===== src/rtl/uart_alu_intf_pkg.sv =====
// Shared definitions for the UART <-> ALU sequencer: opcodes, FSM states and sizing helpers.
package uart_alu_intf_pkg;

    localparam int unsigned NbDataDef = 8;
    localparam int unsigned NbOpDef   = 6;

    localparam logic [5:0] OpAdd = 6'b100000;
    localparam logic [5:0] OpSub = 6'b100010;
    localparam logic [5:0] OpAnd = 6'b100100;
    localparam logic [5:0] OpOr  = 6'b100101;
    localparam logic [5:0] OpXor = 6'b100110;
    localparam logic [5:0] OpNor = 6'b100111;
    localparam logic [5:0] OpSra = 6'b000011;
    localparam logic [5:0] OpSrl = 6'b000010;

    typedef enum logic [2:0] {
        StGetA,
        StGetB,
        StGetOp,
        StCalc,
        StSend,
        StWaitTx
    } state_e;

    // A zero cycle count disables the timer, but the counter still needs one bit.
    function automatic int unsigned timer_width(input int unsigned cycles);
        return (cycles == 0) ? 1 : $clog2(cycles + 1);
    endfunction

endpackage


===== src/rtl/uart_alu_intf_if.sv =====
// Bundle of RX/TX/ALU handshake signals between the sequencer (master) and its surroundings (slave).
interface uart_alu_intf_if #(
    parameter int unsigned NB_DATA = 8,
    parameter int unsigned NB_OP   = 6
) ();

    logic               rx_to_intf_done;
    logic [NB_DATA-1:0] rx_to_intf_data;
    logic               tx_to_intf_active;
    logic               tx_to_intf_done;
    logic [NB_DATA-1:0] i_alu_result;
    logic [NB_DATA-1:0] o_alu_a;
    logic [NB_DATA-1:0] o_alu_b;
    logic [NB_OP-1:0]   o_alu_op;
    logic               tx_start;
    logic [NB_DATA-1:0] intf_to_tx_result;
    logic               o_timeout;
    logic               o_overrun;

    modport master (
        input  rx_to_intf_done,
        input  rx_to_intf_data,
        input  tx_to_intf_active,
        input  tx_to_intf_done,
        input  i_alu_result,
        output o_alu_a,
        output o_alu_b,
        output o_alu_op,
        output tx_start,
        output intf_to_tx_result,
        output o_timeout,
        output o_overrun
    );

    modport slave (
        output rx_to_intf_done,
        output rx_to_intf_data,
        output tx_to_intf_active,
        output tx_to_intf_done,
        output i_alu_result,
        input  o_alu_a,
        input  o_alu_b,
        input  o_alu_op,
        input  tx_start,
        input  intf_to_tx_result,
        input  o_timeout,
        input  o_overrun
    );

endinterface


===== src/rtl/uart_alu_intf_timer.sv =====
// Inter-byte idle timer: counts while enabled, restarts on clear or when disabled,
// and flags expiry on the last allowed idle cycle.
module uart_alu_intf_timer #(
    parameter int unsigned TIMEOUT_CYCLES = 1_000_000,
    parameter int unsigned CntWidth       = 20
) (
    input  logic clk_i,
    input  logic rst_ni,
    input  logic clr_i,
    input  logic en_i,
    output logic expire_o
);

    localparam int unsigned   LastVal = (TIMEOUT_CYCLES == 0) ? 0 : TIMEOUT_CYCLES - 1;
    localparam logic [CntWidth-1:0] LastCnt = CntWidth'(LastVal);

    logic [CntWidth-1:0] cnt_q, cnt_d;

    assign expire_o = (TIMEOUT_CYCLES != 0) && en_i && (cnt_q == LastCnt);

    always_comb begin
        cnt_d = cnt_q;
        if (clr_i || !en_i) begin
            cnt_d = '0;
        end else if (!expire_o) begin
            cnt_d = cnt_q + 1'b1;
        end
    end

    always_ff @(posedge clk_i or negedge rst_ni) begin
        if (!rst_ni) begin
            cnt_q <= '0;
        end else begin
            cnt_q <= cnt_d;
        end
    end

endmodule


===== src/rtl/uart_alu_intf.sv =====
// Collects A, B and opcode bytes from UART RX, feeds them registered to the ALU, and sends
// the ALU result back on UART TX. Guards a frame with an inter-byte timeout.
module uart_alu_intf
    import uart_alu_intf_pkg::*;
#(
    parameter int unsigned NB_DATA        = NbDataDef,
    parameter int unsigned NB_OP          = NbOpDef,
    parameter int unsigned TIMEOUT_CYCLES = 1_000_000
) (
    input  logic              i_Clock,
    input  logic              i_reset,
    uart_alu_intf_if.master   bus
);

    localparam int unsigned CntWidth = timer_width(TIMEOUT_CYCLES);

    state_e             state_q, state_d;
    logic [NB_DATA-1:0] a_q, a_d;
    logic [NB_DATA-1:0] b_q, b_d;
    logic [NB_OP-1:0]   op_q, op_d;
    logic [NB_DATA-1:0] res_q, res_d;
    logic               tx_start;
    logic               timeout;
    logic               overrun;
    logic               tmr_clr;
    logic               tmr_en;
    logic               tmr_expire;

    uart_alu_intf_timer #(
        .TIMEOUT_CYCLES (TIMEOUT_CYCLES),
        .CntWidth       (CntWidth)
    ) u_timer (
        .clk_i    (i_Clock),
        .rst_ni   (i_reset),
        .clr_i    (tmr_clr),
        .en_i     (tmr_en),
        .expire_o (tmr_expire)
    );

    assign tmr_en = (state_q == StGetB) || (state_q == StGetOp);

    always_comb begin
        state_d  = state_q;
        a_d      = a_q;
        b_d      = b_q;
        op_d     = op_q;
        res_d    = res_q;
        tx_start = 1'b0;
        timeout  = 1'b0;
        overrun  = 1'b0;
        tmr_clr  = 1'b0;
        unique case (state_q)
            StGetA: begin
                if (bus.rx_to_intf_done) begin
                    a_d     = bus.rx_to_intf_data;
                    state_d = StGetB;
                end
            end
            // An arriving byte takes priority over a coincident expiry.
            StGetB: begin
                if (bus.rx_to_intf_done) begin
                    b_d     = bus.rx_to_intf_data;
                    tmr_clr = 1'b1;
                    state_d = StGetOp;
                end else if (tmr_expire) begin
                    timeout = 1'b1;
                    state_d = StGetA;
                end
            end
            StGetOp: begin
                if (bus.rx_to_intf_done) begin
                    op_d    = bus.rx_to_intf_data[NB_OP-1:0];
                    state_d = StCalc;
                end else if (tmr_expire) begin
                    timeout = 1'b1;
                    state_d = StGetA;
                end
            end
            StCalc: begin
                overrun = bus.rx_to_intf_done;
                res_d   = bus.i_alu_result;
                state_d = StSend;
            end
            StSend: begin
                overrun = bus.rx_to_intf_done;
                if (!bus.tx_to_intf_active) begin
                    tx_start = 1'b1;
                    state_d  = StWaitTx;
                end
            end
            StWaitTx: begin
                overrun = bus.rx_to_intf_done;
                if (bus.tx_to_intf_done) begin
                    state_d = StGetA;
                end
            end
            default: state_d = StGetA;
        endcase
    end

    always_ff @(posedge i_Clock or negedge i_reset) begin
        if (!i_reset) begin
            state_q <= StGetA;
            a_q     <= '0;
            b_q     <= '0;
            op_q    <= '0;
            res_q   <= '0;
        end else begin
            state_q <= state_d;
            a_q     <= a_d;
            b_q     <= b_d;
            op_q    <= op_d;
            res_q   <= res_d;
        end
    end

    assign bus.o_alu_a           = a_q;
    assign bus.o_alu_b           = b_q;
    assign bus.o_alu_op          = op_q;
    assign bus.intf_to_tx_result = res_q;
    assign bus.tx_start          = tx_start;
    assign bus.o_timeout         = timeout;
    assign bus.o_overrun         = overrun;

endmodule


===== src/flat_wrapper.sv =====
// flat-port wrapper written by rule: the top's interface ports become plain ports
module uart_alu_intf_flat import uart_alu_intf_pkg::*;
#(
    parameter int unsigned NB_DATA        = NbDataDef,
    parameter int unsigned NB_OP          = NbOpDef,
    parameter int unsigned TIMEOUT_CYCLES = 1_000_000
)
  (i_Clock, i_reset, bus_rx_to_intf_done, bus_rx_to_intf_data, bus_tx_to_intf_active, bus_tx_to_intf_done, bus_i_alu_result, bus_o_alu_a, bus_o_alu_b, bus_o_alu_op, bus_tx_start, bus_intf_to_tx_result, bus_o_timeout, bus_o_overrun);
  uart_alu_intf_if #(.NB_DATA(NB_DATA), .NB_OP(NB_OP)) bus_i ();
  input  logic i_Clock;
  input  logic i_reset;
  input wire logic [$bits(bus_i.rx_to_intf_done)-1:0] bus_rx_to_intf_done;
  input wire logic [$bits(bus_i.rx_to_intf_data)-1:0] bus_rx_to_intf_data;
  input wire logic [$bits(bus_i.tx_to_intf_active)-1:0] bus_tx_to_intf_active;
  input wire logic [$bits(bus_i.tx_to_intf_done)-1:0] bus_tx_to_intf_done;
  input wire logic [$bits(bus_i.i_alu_result)-1:0] bus_i_alu_result;
  output wire logic [$bits(bus_i.o_alu_a)-1:0] bus_o_alu_a;
  output wire logic [$bits(bus_i.o_alu_b)-1:0] bus_o_alu_b;
  output wire logic [$bits(bus_i.o_alu_op)-1:0] bus_o_alu_op;
  output wire logic [$bits(bus_i.tx_start)-1:0] bus_tx_start;
  output wire logic [$bits(bus_i.intf_to_tx_result)-1:0] bus_intf_to_tx_result;
  output wire logic [$bits(bus_i.o_timeout)-1:0] bus_o_timeout;
  output wire logic [$bits(bus_i.o_overrun)-1:0] bus_o_overrun;
  assign bus_i.rx_to_intf_done = bus_rx_to_intf_done;
  assign bus_i.rx_to_intf_data = bus_rx_to_intf_data;
  assign bus_i.tx_to_intf_active = bus_tx_to_intf_active;
  assign bus_i.tx_to_intf_done = bus_tx_to_intf_done;
  assign bus_i.i_alu_result = bus_i_alu_result;
  assign bus_o_alu_a = bus_i.o_alu_a;
  assign bus_o_alu_b = bus_i.o_alu_b;
  assign bus_o_alu_op = bus_i.o_alu_op;
  assign bus_tx_start = bus_i.tx_start;
  assign bus_intf_to_tx_result = bus_i.intf_to_tx_result;
  assign bus_o_timeout = bus_i.o_timeout;
  assign bus_o_overrun = bus_i.o_overrun;
  uart_alu_intf #(.NB_DATA(NB_DATA), .NB_OP(NB_OP), .TIMEOUT_CYCLES(TIMEOUT_CYCLES)) u_core (.i_Clock(i_Clock), .i_reset(i_reset), .bus(bus_i));
endmodule

===== config.mk =====
export PLATFORM = ihp-sg13g2
export DESIGN_NAME = uart_alu_intf_flat
export DESIGN_NICKNAME = d
export VERILOG_FILES = /design/src/rtl/uart_alu_intf_pkg.sv /design/src/rtl/uart_alu_intf_if.sv /design/src/rtl/uart_alu_intf_timer.sv /design/src/rtl/uart_alu_intf.sv /design/src/flat_wrapper.sv
export SDC_FILE = /design/constraint.sdc
export NUM_CORES = 1
export LEC_CHECK = 0
export BUFFER_PORTS_ARGS = -buffer_cell sg13g2_buf_2
export CORE_MARGIN = 20
export CORE_UTILIZATION = 32
export DETAILED_ROUTE_END_ITERATION = 12
export SLEW_MARGIN = 20
export SYNTH_ARGS = -nofsm -noshare
export SYNTH_HDL_FRONTEND = slang
export SYNTH_SLANG_ARGS = --single-unit

===== constraint.sdc =====
create_clock -name i_Clock -period 2.88 [get_ports i_Clock]
set_input_delay 0.288 -clock i_Clock [delete_from_list [all_inputs] [get_ports i_Clock]]
set_output_delay 0.288 -clock i_Clock [all_outputs]
set_load 0.05 [all_outputs]

[Yosys cells after proc, flatten, opt, wreduce, memory -nomap -nowiden]
Index checks and enable logic that the tools add are counted.
Cells by class
  mux-type cells: 17
  equality and inequality tests: 10
  reduce and logical (&&, ||, !) cells: 11
  add/subtract/negate cells: 1
Operators by type and width (number)
  20-bit 2-to-1 mux: 2
  20-bit by 1-bit adder with 20-bit output, second input constant: 1
  20-bit equality test, second input constant: 1
  3-bit 2-to-1 mux: 6
  3-bit case mux with 6 select lines: 1
  1-bit 2-to-1 mux: 8
  3-bit by 2-bit equality test with 1-bit output, second input constant: 2
  3-bit equality test, second input constant: 2
  2-bit inequality test, second input constant: 3
  2-bit AND reduction: 3
  3-bit by 1-bit equality test with 1-bit output, second input constant: 1
  3-bit logical NOT: 1
  3-bit AND reduction: 1
  3-bit OR reduction: 1
  1-bit logical OR: 2
  2-bit by 1-bit inequality test with 1-bit output, second input constant: 1
  2-bit OR reduction: 1
  1-bit logical AND: 1
  1-bit logical NOT: 1
Storage, ports and cells
  register bits: 53

[Depth between registers and ports, before layout]
  depth after elaboration: 6
  depth in mapped cells: 6
  gate-level depth less buffers: 4

[Modules after synthesis]
From an unflattened synthesis, not the netlist that was laid out.
Second synthesis, totals
  cells, all modules: 205
  area total of the unflattened synthesis: 4372.6 um2
By module, submodules not included
  uart_alu_intf: cells an instance 96, area an instance 2511.1 um2, instances 1
  uart_alu_intf_timer: cells an instance 109, area an instance 1861.6 um2, instances 1

[Least setup slack after synthesis]
Ideal clock, no wire load.
  path kind: register to output
  from: register u_core.u_timer.cnt_q[11]
  to: output port bus_o_timeout
  arrival time: 1.158 ns
  cell stages (with the launch flop): 5
  slack: 1.434 ns
  cells stage by stage: dfrbpq_1 > nor4_2 > and4_1 > nand3_1 > nor4_2
On the way
  longest elaborated chain between the ends: 5
RTL lines
  start: declaration: RTL line uart_alu_intf_timer.sv:17  | logic [CntWidth-1:0] cnt_q, cnt_d;
  start signal: assignment: RTL line uart_alu_intf_timer.sv:34  | cnt_q <= cnt_d;
  20-bit equality test: RTL line uart_alu_intf_timer.sv:19  | assign expire_o = (TIMEOUT_CYCLES != 0) && en_i && (cnt_q == LastCnt);
  1-bit logical AND: RTL line uart_alu_intf_timer.sv:19
  1-bit 2-to-1 mux: RTL line uart_alu_intf.sv:65, uart_alu_intf.sv:74
  1-bit 2-to-1 mux: RTL line uart_alu_intf.sv:71  | if (bus.rx_to_intf_done) begin
  1-bit 2-to-1 mux
  end: declaration: RTL line flat_wrapper.sv:22  | output wire logic [$bits(bus_i.o_timeout)-1:0] bus_o_timeout;
Every way passes these cells.

[Worst setup path after layout]
  from: register u_core.u_timer.cnt_q[0]
  to: output port bus_o_timeout
Same word-level chain as after synthesis.

==> summary.json <==
{
  "status": {"value": "completed"},
  "cts.repair.resized": {"value": 0},
  "grt_antenna_before_repair": {"value": 0},
  "cp.arrival": {"value": 1.50, "unit": "ns"},
  "wirelength": {"value": 7.67, "unit": "mm"},
  "post_cts.repair.setup_buffers": {"value": 0},
  "crit_type": {"value": "reg -> out"},
  "endpoint_kind": {"value": "primary output"},
  "fin_util": {"value": 0.384},
  "final_layout_size_suffix_gt1_frac": {"value": 0.233},
  "wire_length_of_the_first_global_routing_pass": {"value": 12.1, "unit": "mm"},
  "vias_per_cell": {"value": 6.15},
  "slew_at_the_pin_closest_to_its_max_slew_limit": {"value": 0.288, "unit": "ns"},
  "detail_route.wirelength.metal2": {"value": 3.89, "unit": "mm"},
  "first_iter_violations": {"value": 66},
  "timing.critical_path.cells": {"value": "nand4_1 > nor2_1 > nand3_1 > nor4_2 > buf_2"},
  "worstHoldPathType": {"value": "in -> reg"},
  "clk_latency": {"value": 0.23, "unit": "ns"},
  "tritoncts": {"value": "done"},
  "cp_top_family": {"value": "simple AND/OR/NAND/NOR gates"},
  "final-seq-area": {"value": 0.00260, "unit": "mm2"},
  "whs_path_depth": {"value": 2},
  "drv_fanout": {"value": 0},
  "yosys_reg_bits": {"value": 53},
  "postSynthNetCount": {"value": 237},
  "power": {"value": 2.57, "unit": "mW"},
  "synth.area.top_cells": {"value": "sg13g2_dfrbpq_1, sg13g2_mux2_1, sg13g2_xnor2_1, sg13g2_nor2_1, sg13g2_a21oi_1"},
  "ys.warnings.count": {"value": 1},
  "power_per_cell_area": {"value": 501, "unit": "mW/mm2"},
  "fp.dieArea": {"value": 0.0250, "unit": "mm2"},
  "antenna_left": {"value": 0},
  "placement.cell_area": {"value": 0.00498, "unit": "mm2"},
  "rrSetupSlack": {"value": 1.60, "unit": "ns"},
  "yosys.area.top_type_share": {"value": 0.581},
  "global_route.overflow_total": {"value": 0},
  "num_vias": {"value": 1764},
  "required": {"value": 2.59, "unit": "ns"},
  "drv_cap": {"value": 0},
  "routedWlPerCell": {"value": 26.7, "unit": "um"},
  "min_delay_worst_endpoint": {"value": "u_core.bus.intf_to_tx_result[6]$_DFFE_PN0P_"},
  "cts-hold-fix-buffers": {"value": 0},
  "synth_cells": {"value": 216},
  "ys_top_cells_by_count": {"value": "sg13g2_dfrbpq_1, sg13g2_mux2_1, sg13g2_nor2_1, sg13g2_a21oi_1, sg13g2_xnor2_1"},
  "n_tap_cell": {"value": 0},
  "crit-reg2reg-capture": {"value": "u_core.u_timer.cnt_q[12]$_DFFE_PN0P_"},
  "yosys_most_used_dff": {"value": "sg13g2_dfrbpq_1"},
  "numPlacedInstances": {"value": 275},
  "p_leak": {"value": 535, "unit": "nW"},
  "nets": {"value": 307},
  "start_util": {"value": 0.335},
  "syn_avg_cell_area": {"value": 20.7, "unit": "um2"},
  "hold_violations": {"value": 0},
  "peakVddDrop": {"value": 6.32, "unit": "mV"},
  "clk_pin_slew_worst_setup_hold_paths": {"value": 0.05, "unit": "ns"},
  "crit_buf_inv": {"value": 1},
  "maximum_number_of_pins_on_one_net_before_global_route_repair": {"value": 9},
  "fin_setup_tns": {"value": 0, "unit": "ns"},
  "fmax": {"value": 0.560, "unit": "GHz"},
  "fill_cells": {"value": 845},
  "port_buffers": {"value": 53},
  "via_count_of_the_first_global_routing_pass": {"value": 1894},
  "place_congestion": {"value": 0.459},
  "synth.largest_area_cell": {"value": "sg13g2_dfrbpq_1"},
  "synthDistinctLibCells": {"value": 31},
  "cts.sink_count": {"value": 53},
  "areaGrowthSynthToFinish": {"value": 14.6, "unit": "%"},
  "postLayoutCellArea": {"value": 0.00512, "unit": "mm2"},
  "clock-root-buffer": {"value": "sg13g2_buf_4"},
  "setup_viol_count_final": {"value": 0},
  "fp-row-count": {"value": 30},
  "multi_input_logic_area": {"value": 0.00176, "unit": "mm2"},
  "wl_metal3": {"value": 3.72, "unit": "mm"},
  "hold_start": {"value": "bus_i_alu_result[6]"},
  "die_width": {"value": 158, "unit": "um"},
  "rr_startpoint": {"value": "u_core.u_timer.cnt_q[0]$_DFFE_PN0P_"},
  "finClkSkew": {"value": 0.00566, "unit": "ns"},
  "post_synth_instance_area": {"value": 0.00447, "unit": "mm2"},
  "cts-buffers-inserted": {"value": 9},
  "fp.dieH": {"value": 158, "unit": "um"},
  "cp_slowest_stage_delay": {"value": 0.29, "unit": "ns"},
  "post-route-drc-count": {"value": 0},
  "worst_path_max_delay_cell": {"value": "sg13g2_nand4_1"},
  "num_antenna_cells": {"value": 0},
  "core_ar": {"value": 0.0133, "unit": "mm2"},
  "number_of_cells_traversed_by_the_worst_register_to_register_path": {"value": 5},
  "dp.final_hpwl": {"value": 6.11, "unit": "mm"},
  "io-pin-count": {"value": 54},
  "yosysSeqAreaShare": {"value": 0.581},
  "min_period": {"value": 1.79, "unit": "ns"},
  "maxSlewHeadroom": {"value": 0.885},
  "cell_with_the_most_instances_after_synthesis": {"value": "sg13g2_dfrbpq_1"},
  "layout_worst_path_cycle_share": {"value": 0.620},
  "combined_global_route_utilization_of_all_metal_layers": {"value": 0.0433},
  "grt_setup_unrepaired": {"value": "no"},
  "metal4RoutedLength": {"value": 68, "unit": "um"},
  "slew_violations": {"value": 0},
  "path_max_fanout": {"value": 6},
  "final_cells": {"value": 287},
  "top_layer_used": {"value": "Metal4"},
  "detailedRoute.firstPassIterationCount": {"value": 4},
  "clk_path_buf_depth": {"value": 2},
  "clock_tree.htree_level_count": {"value": 3},
  "cp-start-kind": {"value": "flop"}
}
## metal layers
metal,track usage,vias up
Metal3,0.0752,13
Metal5,0,-
Metal4,0,0
Metal1,-,950
Metal2,0.101,801
## metrics by stage
stage / worst slack (ns) / hold WS (ns)
6_report: 1.09 / 0.244
3_3_place_gp: 1.44 / 0.308
2_1_floorplan: 1.43 / 0.295
4_1_cts: 1.10 / 0.232
3_5_place_dp: 1.37 / 0.309
5_1_grt: 0.947 / 0.216
## worst max path at each step
stage	startpoint	endpoint	slack [ns]	cells after the start
3_3_place_gp	u_core.u_timer.cnt_q[0]$_DFFE_PN0P_	bus_o_timeout	1.44	5
3_5_place_dp	u_core.u_timer.cnt_q[0]$_DFFE_PN0P_	bus_o_timeout	1.37	5
6_report	u_core.u_timer.cnt_q[0]$_DFFE_PN0P_	bus_o_timeout	1.09	5
2_1_floorplan	u_core.u_timer.cnt_q[11]$_DFFE_PN0P_	bus_o_timeout	1.43	4
5_1_grt	u_core.u_timer.cnt_q[0]$_DFFE_PN0P_	bus_o_timeout	0.95	5
4_1_cts	u_core.u_timer.cnt_q[0]$_DFFE_PN0P_	bus_o_timeout	1.10	5
## power breakdown
part	switching (mW)	internal, mW	total [mW]
Clock	0.150	0.118	0.268
Sequential	0.0897	1.32	1.41
Combinational	0.560	0.325	0.885
Total	0.799	1.77	2.57
## layout make-up
cell class / count / share of cell area
sequential: 53 / 0.507
multi-input combinational: 149 / 0.344
timing repair buffer: 67 / 0.114
clock buffer: 9 / 0.0255
inverter: 6 / 0.00638
clock inverter: 3 / 0.00319
## flip-flops by register name, summed over array words and instances (netlist names)
| signal | cells |
|---|---|
| u_core.bus.o_alu_b | 8 |
| u_core.u_timer.cnt_q | 20 |
| u_core.bus.o_alu_a | 8 |
| u_core.bus.intf_to_tx_result | 8 |
| u_core.state_q | 3 |
| u_core.bus.o_alu_op | 6 |
## placed cells by master, fill, tap and decap left out, types with 4 or more instances in the layout
cell type	Yosys	routed
sg13g2_buf_2	3	53
sg13g2_dfrbpq_1	53	53
sg13g2_mux2_1	30	30
sg13g2_nor2_1	18	18
sg13g2_buf_1	3	14
sg13g2_a21oi_1	13	13
sg13g2_xnor2_1	10	10
sg13g2_nand2_1	9	9
sg13g2_inv_1	6	9
sg13g2_buf_4	2	9
sg13g2_o21ai_1	8	8
sg13g2_or3_1	8	8
sg13g2_nand4_1	7	7
sg13g2_nor3_1	7	7
sg13g2_nor2b_1	5	5
sg13g2_and2_1	5	5
sg13g2_nor4_1	5	5
sg13g2_nand3_1	4	4
## kinds of logic (layout without fill, tap and decap cells)
group | count (synthesis) | count (layout) | share of synthesized area
AND/OR/NAND/NOR | 85 | 85 | 0.189
flip-flops | 53 | 53 | 0.581
multiplexers | 30 | 30 | 0.122
AO/OA/AOI/OAI | 24 | 24 | 0.0511
buffers and inverters | 14 | 85 | 0.0248
XOR/XNOR | 10 | 10 | 0.0325
Power figures use the tool's default switching activity.
